$ cat config.mk
export PLATFORM = asap7
export DESIGN_NAME = sumador_segmentado
export DESIGN_NICKNAME = d
export VERILOG_FILES = /design/src/rtl/sumador_segmentado.sv
export SDC_FILE = /design/constraint.sdc
export NUM_CORES = 1
export LEC_CHECK = 0
export BUFFER_PORTS_ARGS = -buffer_cell BUFx2_ASAP7_75t_R
export CAP_MARGIN = 15
export CORE_AREA = 1 1 14.5 14.7
export CORNER = TC
export DETAILED_ROUTE_END_ITERATION = 10
export DIE_AREA = 0 0 15.5 15.7
export GPL_TIMING_DRIVEN = 0
export PLACE_DENSITY = 0.7
export SETUP_SLACK_MARGIN = 40.0
export SYNTH_ARGS = -nofsm -noshare
export SYNTH_HDL_FRONTEND = slang
export SYNTH_SLANG_ARGS = --single-unit
export TNS_END_PERCENT = 5
$ cat constraint.sdc
# times in ps, capacitances in fF
create_clock -name clk -period 1666 [get_ports clk]
set_clock_uncertainty 5 [all_clocks]
set_input_delay 333.2 -clock clk [delete_from_list [all_inputs] [get_ports clk]]
set_output_delay 333.2 -clock clk [all_outputs]
set_load 3 [all_outputs]
$ cat src/rtl/sumador_segmentado.sv
// sumador_segmentado: multi-cycle adder/subtractor working on CHUNK-bit slices,
// LSB slice first, one slice per clock, with valid/ready handshakes on both sides.
// Optional build macro: SUMADOR_SAT_EN -- saturate O on signed overflow.
module sumador_segmentado #(
    parameter int WIDTH = 32,
    parameter int CHUNK = 8
) (
    input  logic             clk,
    input  logic             rst,
    input  logic             in_valid,
    output logic             in_ready,
    input  logic [WIDTH-1:0] A,
    input  logic [WIDTH-1:0] B,
    input  logic             resta,
    output logic [WIDTH-1:0] O,
    output logic             out_valid,
    input  logic             out_ready,
    output logic             carry,
    output logic             overflow,
    output logic             zero
);

    localparam int NSLICE = WIDTH / CHUNK;
    localparam int CNT_W  = (NSLICE > 1) ? $clog2(NSLICE) : 1;
    localparam logic [CNT_W-1:0] LAST = CNT_W'(NSLICE - 1);

    typedef enum logic [1:0] {
        IDLE = 2'd0,
        BUSY = 2'd1,
        DONE = 2'd2
    } state_t;

    state_t           state;
    logic [CNT_W-1:0] cnt;
    logic [WIDTH-1:0] op_a;
    logic [WIDTH-1:0] op_b;   // B already inverted for subtraction
    logic             cy;     // running carry between slices

    logic [CHUNK:0]   slice_sum;
    logic [WIDTH-1:0] o_next;
    logic             ovf_next;

`ifdef SUMADOR_SAT_EN
    // Clamp to the most positive / most negative value; the sign of operand A
    // tells the overflow direction, since both operands share it on overflow.
    function automatic logic [WIDTH-1:0] saturate(input logic [WIDTH-1:0] raw,
                                                  input logic             ovf,
                                                  input logic             a_msb);
        logic signed [WIDTH-1:0] res;
        res = raw;
        if (ovf) res = a_msb ? {1'b1, {(WIDTH-1){1'b0}}} : {1'b0, {(WIDTH-1){1'b1}}};
        return res;
    endfunction
`endif

    // Current slice adder and the full result with this slice merged in
    always_comb begin
        slice_sum = {1'b0, op_a[cnt*CHUNK +: CHUNK]}
                  + {1'b0, op_b[cnt*CHUNK +: CHUNK]}
                  + {{CHUNK{1'b0}}, cy};
        o_next = O;
        o_next[cnt*CHUNK +: CHUNK] = slice_sum[CHUNK-1:0];
        ovf_next = (op_a[WIDTH-1] == op_b[WIDTH-1]) && (o_next[WIDTH-1] != op_a[WIDTH-1]);
    end

    assign in_ready = (state == IDLE);

    // Control FSM, slice sequencing and registered result/flags
    always_ff @(posedge clk) begin
        if (rst) begin
            state     <= IDLE;
            cnt       <= '0;
            O         <= '0;
            carry     <= 1'b0;
            overflow  <= 1'b0;
            zero      <= 1'b0;
            out_valid <= 1'b0;
        end else begin
            case (state)
                IDLE: begin
                    if (in_valid) begin
                        op_a  <= A;
                        op_b  <= B ^ {WIDTH{resta}};
                        cy    <= resta;
                        cnt   <= '0;
                        state <= BUSY;
                    end
                end
                BUSY: begin
                    O   <= o_next;
                    cy  <= slice_sum[CHUNK];
                    cnt <= cnt + 1'b1;
                    if (cnt == LAST) begin
                        carry     <= slice_sum[CHUNK];
                        overflow  <= ovf_next;
                        zero      <= (o_next == '0);
                        out_valid <= 1'b1;
                        state     <= DONE;
`ifdef SUMADOR_SAT_EN
                        O         <= saturate(o_next, ovf_next, op_a[WIDTH-1]);
`endif
                    end
                end
                DONE: begin
                    if (out_ready) begin
                        out_valid <= 1'b0;
                        state     <= IDLE;
                    end
                end
                default: state <= IDLE;
            endcase
        end
    end

endmodule

Yosys cells after proc, flatten, opt, wreduce, memory -nomap -nowiden
Cells that the tools add are included.
- add/sub/neg operators: 4
- equal/unequal tests: 8
- shift operators: 4
- mux-type cells: 12
- bitwise operators: 2
- reductions and logical operators: 11
- operators by type and width (operator ; count):
    32-bit by 6-bit indexed part select with 8-bit output ; 2
    5-bit negation with 34-bit output ; 1
    8-bit by 34-bit variable shift with 32-bit output, first input constant ; 1
    8-bit by 34-bit indexed part select with 32-bit output ; 1
    32-bit bitwise mux ; 1
    32-bit zero test ; 1
    32-bit bitwise XOR ; 1
    3-bit AND reduction ; 4
    8-bit by 8-bit adder with 9-bit output ; 1
    9-bit by 1-bit adder with 9-bit output ; 1
    2-bit 2-to-1 mux ; 4
    2-bit inequality test, second input constant ; 3
    2-bit one-hot mux with 3 select lines ; 1
    2-bit equality test, second input constant ; 2
    1-bit one-hot mux with 2 select lines ; 2
    2-bit one-hot mux with 2 select lines ; 1
    2-bit AND reduction ; 2
    2-bit nonzero test ; 2
    1-bit 2-to-1 mux ; 3
    2-bit by 1-bit adder with 2-bit output, second input constant ; 1
    2-bit by 1-bit equality test with 1-bit output, second input constant ; 1
    2-bit zero test ; 1
    1-bit equality test ; 1
    1-bit logical AND ; 1
    2 further kinds ; 2
- flip-flop bits (word level): 105
- bits of input ports: 69
- output and inout bits: 37
- logic and storage cells: 51

Depth between registers and ports, before layout
Gate-level depths: netlist of the first run.
- word-level depth: 7
- gate-level depth with buffers: 25
- depth with buffers taken out: 20

Worst setup path before layout of the first run
No wires, ideal clock.
- kind: register to register
- start: reg cnt[0]
- end: reg zero
- setup time: 20.7 ps
- arrival: 742.9 ps
- data required time: 1640.3 ps
- setup slack: 897.4 ps
- stages on the path, launching flop included: 26
- path buffers: 5
- period minus slack after synthesis: 768.6 ps
- cells stage by stage: DFFHQNx1 > BUFx6f > BUFx6f > BUFx3 > BUFx2 > BUFx2 > OR2x2 > OAI21x1 > AO21x1 > FAx1 > AND3x1 > OR4x1 > AOI21x1 > NOR2x1 > MAJx2 > INVx1 > MAJx2 > FAx1 > AND2x2 > AO21x1 > AO33x2 > AO21x1 > NAND3x1 > AO221x1 > OR5x1 > OAI21x1
- cells in the longest elaborated chain, start to end: 6
- elaborated cells between the ends (all ways): 11
- those cells by class: add/sub: 3; eq/ne: 1; shift: 4; mux: 1; reduce/logical: 2
- RTL lines (what ; line ; text):
    start, declared ; 34 ; logic [CNT_W-1:0] cnt;
    start signal, assigned ; 92 ; cnt <= cnt + 1'b1;
    32-bit by 6-bit indexed part select with 8-bit output, on equally long branches ; 58, 59 ;
    8-bit by 8-bit adder with 9-bit output ; 59 ; + {1'b0, op_b[cnt*CHUNK +: CHUNK]}
    9-bit by 1-bit adder with 9-bit output ; 60 ; + {{CHUNK{1'b0}}, cy};
    8-bit by 34-bit indexed part select with 32-bit output ; 62 ; o_next[cnt*CHUNK +: CHUNK] = slice_sum[CHUNK-1:0];
    32-bit bitwise mux ; 62 ;
    32-bit zero test ; 96 ; zero <= (o_next == '0);
    end signal, assigned ; 96 ;
    end, declared ; 20 ; output logic zero
Parallel ways exist; a longest one is shown, timed or not.
A chain may end at the register's enable or synchronous reset.

Worst setup path in the final report of the first run
Ends and elaborated chain as after synthesis.

==> metrics, run 1 <==
pwr/cell area 2410 nW/um2; remaining global-route overflow 0; Tightest Pin Transition 129 ps; min Tclk post-route 861 ps; warnings from Yosys 1; P_leak 0.0834 uW; drt pass-1 iters 3; CP delay by family, top simple AND/OR/NAND/NOR gates; synth top area cells DFFHQNx1 36%, NAND2x1 8.6%, OA211x2 7.1%; maximum vdd ir drop 616 uV; clock tree buffer depth 2; Post-Syn Nets 723; vias in the first global route 5,948; Worst Hold Slack 58.0 ps; Avg Synthesized Cell Area 0.131 um2; most frequent cells in the layout 141 x BUFx2, 105 x DFFHQNx1, 84 x NAND2x1; Max Cap Viol 0; largest area contributor in the netlist DFFHQNx1; gr usage total 0.0923; first-pass GRT wire length 2850 um; DRT iter0 DRCs 112; M4 usage 0.0269; Synth top area share 0.360; row count 50; DRT antenna net count 0; Post-Route WL 1830 um; CTS Hold Buffers Added 0; library cells used by synthesis 39; Core ar. 182 um2; routed vias/inst 6.92; worst skew pair latency 68 ps; setup TNS 0 ps; die span in y 15.7 um; Die W 15.5 um; cts bufs inserted 9; post-CTS sizing 0; root buf cell BUFx4; worst stage delay on the critical path 99 ps; Critical path buffers and inverters 6; CP most frequent cell AO21x1; Max-slew headroom 0.597; CP arrival 911 ps; Setup crit start kind register; H-tree levels 3; Remaining DRCs 0; status finished, final reports clean; worst min path class register to register; grt M2 use 0.197; input/output buffers 104; Seq cells post-synth 105; highest-delay cell along the critical path FAx1; Final setup violation count 0; Final Cycle Share 0.517; Mapped Cells 651; ANT cells 0; Final WS setup 805 ps; Final Wtd Congestion 0.578; CP endpoint kind register; # clock sinks 105; commonest non-fill, non-tap cell in the layout BUFx2; FILL cells 982; I/O pin total 106; NumNets Final 838; CP required 1716 ps; fin. max-slew vios 0; M3 usage in global routing 0.195; Most Crowded Layer GR M2; CP Class register to register; Initial Utilization 0.468; per-cell routed wire length 2.10 um; RSZ-0062 raised after global routing false; TritonCTS clock tree built; DP Wirelength 1460 um; Post-CTS Setup Inserts 0; layout cell share with drive strength beyond 1 0.478; largest net degree at the start of global routing 17; die area 243 um2; Final Hold Vio Count 0; FMAX 1160 MHz; area grow syn2layout 14.8%; Clock Pin Slew Worst Setup and Hold Paths 33 ps; sequential share of the synthesized area 0.360; Syn Std Cell Area 85.0 um2; worst-path fanout max 10; pre-CTS setup slack 813 ps; via count 6,021
==> worst paths after layout <==
| check | startpoint | end | slack (ps) | cells past startpoint |
|---|---|---|---|---|
| setup / recovery | cnt[0] | zero | 805 | 25 |
| hold / removal | zero | zero | 58 | 2 |
| setup reg to reg | cnt[0] | zero | 805 | 25 |
| hold reg to reg | zero | zero | 58 | 2 |
==> cell families after synthesis <==
family | synth area share
simple gates | 0.191
xor+xnor | 0.0721
compound gates | 0.284
flops | 0.360
fa+ha+maj | 0.0134
buf+inv | 0.0788
==> metrics by stage <==
step / instances / power (uW) / instance area (um2) / utilization
5_1_grt: 870 / 243 / 97.5 / 0.537
3_5_place_dp: 855 / 191 / 95.5 / 0.526
2_1_floorplan: 651 / 175 / 85.0 / -
6_report: 870 / 235 / 97.5 / 0.537
4_1_cts: 870 / 236 / 97.5 / 0.537
3_3_place_gp: 855 / 190 / 95.5 / 0.526
==> routing by layer <==
layer  routed length [um]  share of wire  up-vias
M7                      0              0        -
M6                      0              0        0
M5                     65          0.036        0
M4                    140          0.077       63
M3                    912           0.50      329
M2                    708           0.39     3214
M1                      -              -     2415
==> where the power goes <==
| part | switching (uW) | internal (uW) | total [uW] |
|---|---|---|---|
| Sequential | 8.04 | 89.7 | 97.8 |
| Combinational | 44.4 | 45.5 | 90.0 |
| Clock | 25.1 | 22.5 | 47.6 |
==> sequential cells by signal, summed over array words and instances (netlist names) <==
register / count
op_b: 32
O: 32
op_a: 32
cnt: 2
cy: 1
state: 2
overflow: 1
zero: 1
out_valid: 1
carry: 1
==> synthesized netlist by cell type (all sizes together) <==
master  number
AO21        60
AO32         3
OR5          1
AND5         1
AO22         3
AND3         8
OA22         1
INV         71
AO33         2
XOR2        27
NAND3        1
OA211       52
MAJ          4
AOI211       7
OAI22        1
AND4         6
DFFHQN     105
OR4          3
XNOR2       11
OAI21        3
NOR2        27
OR2          6
FA           3
AO211       17
BUF         44
OA21        47
AND2        36
OR3          8
AOI21        3
AO31         1
NOR3         1
AO221        3
NAND2       84
OA33         1
==> layout make-up <==
cell class / count / area, um2 / area share
Timing Repair Buffer: 104 / 7.58 / 0.0777
Tap cell: 100 / 2.92 / 0.0299
Clock inverter: 2 / 0.175 / 0.00179
Multi-Input combinational cell: 431 / 47.7 / 0.489
Clock buffer: 13 / 1.88 / 0.0193
Buffer: 44 / 3.54 / 0.0363
Sequential cell: 105 / 30.6 / 0.314
Inverter: 71 / 3.15 / 0.0323
==> tightest hold or removal path: stages, from the launching register on <==
cell      delay (ps)
DFFHQNx1          55
OR3x1             19
OAI21x1            7
Note: power is estimated with default switching activity, not from simulation.
==> run 2, diff against run 1 <==
--- a/config.mk
+++ b/config.mk
@@ -5,14 +5,15 @@
 export SDC_FILE = /design/constraint.sdc
 export NUM_CORES = 1
 export LEC_CHECK = 0
+export ABC_AREA = 1
 export BUFFER_PORTS_ARGS = -buffer_cell BUFx2_ASAP7_75t_R
 export CAP_MARGIN = 15
-export CORE_AREA = 1 1 14.5 14.7
+export CORE_AREA = 1 1 14.9 15.1
 export CORNER = TC
 export DETAILED_ROUTE_END_ITERATION = 10
-export DIE_AREA = 0 0 15.5 15.7
+export DIE_AREA = 0 0 15.9 16.1
 export GPL_TIMING_DRIVEN = 0
-export PLACE_DENSITY = 0.7
+export PLACE_DENSITY = 0.69
 export SETUP_SLACK_MARGIN = 40.0
 export SYNTH_ARGS = -nofsm -noshare
 export SYNTH_HDL_FRONTEND = slang
==> constraint.sdc (replaced) <==
# times in ps, capacitances in fF
create_clock -name clk -period 900 [get_ports clk]
set_clock_uncertainty 5 [all_clocks]
set_input_delay 180 -clock clk [delete_from_list [all_inputs] [get_ports clk]]
set_output_delay 180 -clock clk [all_outputs]
set_load 3 [all_outputs]
==> metrics, run 2 <==
most frequent cells in the layout 135 x BUFx2, 107 x INVx1, 105 x DFFHQNx1; maximum vdd ir drop 1200 uV; Syn Std Cell Area 90.2 um2; area grow syn2layout 13.9%; Synth Flop Type DFFHQNx1; root buf cell BUFx4; r2r setup slk 140 ps; Post-Syn Nets 804; row count 51; DRT iter0 DRCs 75; worst stage delay on the critical path 75 ps; synth top area cells DFFHQNx1 34%, AO21x1 7.5%, NOR2x1 7.4%; pwr/cell area 4880 nW/um2; CTS Hold Buffers Added 0; Worst Hold Slack 49.4 ps; RSZ-0062 raised after global routing false; DP Wirelength 1560 um; Mapped Cells 732; largest net degree at the start of global routing 18; library cells used by synthesis 34; Util after Layout 0.540; Synth top area share 0.339; NumNets Final 918; gr usage total 0.0950; Final Hold Vio Count 0; CP required 960 ps; RR Startpoint cnt[0]; Post-Route WL 1950 um; total power draw 501 uW; cts bufs inserted 9; min Tclk post-route 760 ps; worst skew pair latency 68 ps; layout cell share with drive strength beyond 1 0.348; highest-delay cell along the critical path FAx1; Die W 15.9 um; clock tree buffer depth 2; post-CTS sizing 0; Clock Pin Slew Worst Setup and Hold Paths 31 ps; setup TNS 0 ps; Post-CTS Setup Inserts 0; Tightest Pin Transition 120 ps; worst min path class register to register; commonest non-fill, non-tap cell in the layout BUFx2; status finished, final reports clean; fin. max-slew vios 0; die span in y 16.1 um; first-pass GRT wire length 3070 um; Final Cycle Share 0.844; Endpoint, Worst Hold carry; TritonCTS clock tree built; I/O pin total 106; vias in the first global route 6,394; most frequent cells after synthesis 107 x INVx1, 105 x DFFHQNx1, 77 x AO21x1, 76 x NOR2x1, 65 x NAND2x1; drt pass-1 iters 3; Avg Synthesized Cell Area 0.123 um2; ANT cells 0; die area 256 um2; remaining global-route overflow 0; Regs by FF count O x32, op_a x32, op_b x32; Max-slew headroom 0.624; H-tree levels 3; input/output buffers 103; hold path startpoint carry; per-cell routed wire length 2.04 um; P_leak 0.0872 uW; # clock sinks 105; Initial Utilization 0.474; CP most frequent cell NOR2x1; FMAX 1320 MHz; DRT antenna net count 0; Final Wtd Congestion 0.568; hold depth 1; warnings from Yosys 1; Seq cells post-synth 105; sequential share of the synthesized area 0.339; top-count cell post-synth INVx1; Setup crit start kind register; largest area contributor in the netlist DFFHQNx1; worst-path fanout max 10; via count 6,370; CP arrival 819 ps; worst r2r dst zero; CP Class register to register; CP endpoint kind register; routed vias/inst 6.68; Core ar. 190 um2; reg2reg path depth 28; Final setup violation count 0; asr flop ratio synth 0; Max Cap Viol 0; Remaining DRCs 0
[run 2: cell types whose count changed in the layout (fill, tap and decap cells not counted), moves of 18 or more]
| cell | before | now |
|---|---|---|
| AND2x2 | 36 | 9 |
| AOI21x1 | 3 | 46 |
| INVx1 | 69 | 107 |
| NAND2x1 | 84 | 65 |
| NOR2x1 | 27 | 76 |
| OA211x2 | 52 | 6 |
| XNOR2x2 | 9 | 29 |
| XOR2x2 | 27 | 9 |
[run 2: area by class of cell]
| class | count | area [um2] |
|---|---|---|
| Timing Repair Buffer | 103 | 7.51 |
| Inverter | 114 | 5.16 |
| Fill cell | 1023 | 87.6 |
| Sequential cell | 105 | 30.6 |
| Buffer | 43 | 4.30 |
| Multi-Input combinational cell | 470 | 50.1 |
| Tap cell | 102 | 2.97 |
| Clock inverter | 4 | 0.365 |
| Clock buffer | 12 | 1.68 |
[run 2: power breakdown]
part / internal, uW / switching [uW] / leakage [uW] / total, uW
Combinational: 90.7 / 137 / 0.0607 / 228
Sequential: 174 / 11.7 / 0.0238 / 186
Clock: 38.3 / 48.7 / 0.00267 / 87.0
[run 2: logic make-up (layout without fill, tap and decap cells)]
family,Yosys count,after routing,synth area share
AOI/OAI and AO/OA,223,223,0.261
and+or+nand+nor,205,205,0.218
buffers and inverters,157,276,0.105
DFF,105,105,0.339
xor gates and xnor gates,39,39,0.0695
adders and majority gates,3,3,0.00679
[run 2: routing by layer]
metal / GRT usage / up-vias / wire [um]
M1: - / 2555 / -
M6: 0 / 0 / 0
M4: 0.0232 / 71 / 144
M3: 0.205 / 324 / 988
M7: 0 / - / 0
M5: 0.0317 / 0 / 89
M2: 0.200 / 3420 / 724
[run 2: worst max-delay path by stage]
| stage | to | slack, ps | start |
|---|---|---|---|
| 3_5_place_dp | zero | 156 | cnt[0] |
| 5_1_grt | zero | 120 | cnt[0] |
| 6_report | zero | 140 | cnt[0] |
| 3_3_place_gp | zero | 160 | cnt[0] |
| 2_1_floorplan | zero | 238 | cnt[0] |
| 4_1_cts | zero | 151 | cnt[0] |
[run 2: worst max-delay path: cells and delay by family (launching register included)]
family	cells	cell delay, ps
AO/OA/AOI/OAI	10	242
AND/OR/NAND/NOR	11	167
buffers and inverters	5	147
adder cells (fa/ha/maj)	2	122
flip-flops	1	65
[run 2: stage by stage]
| step | setup WS [ps] | std cells | cell area, um2 |
|---|---|---|---|
| after floorplan | 238 | 732 | 90.2 |
| after global placement | 160 | 937 | 101 |
| after detailed placement | 156 | 937 | 101 |
| after CTS | 151 | 953 | 103 |
| after global routing | 120 | 953 | 103 |
| final | 140 | 953 | 103 |
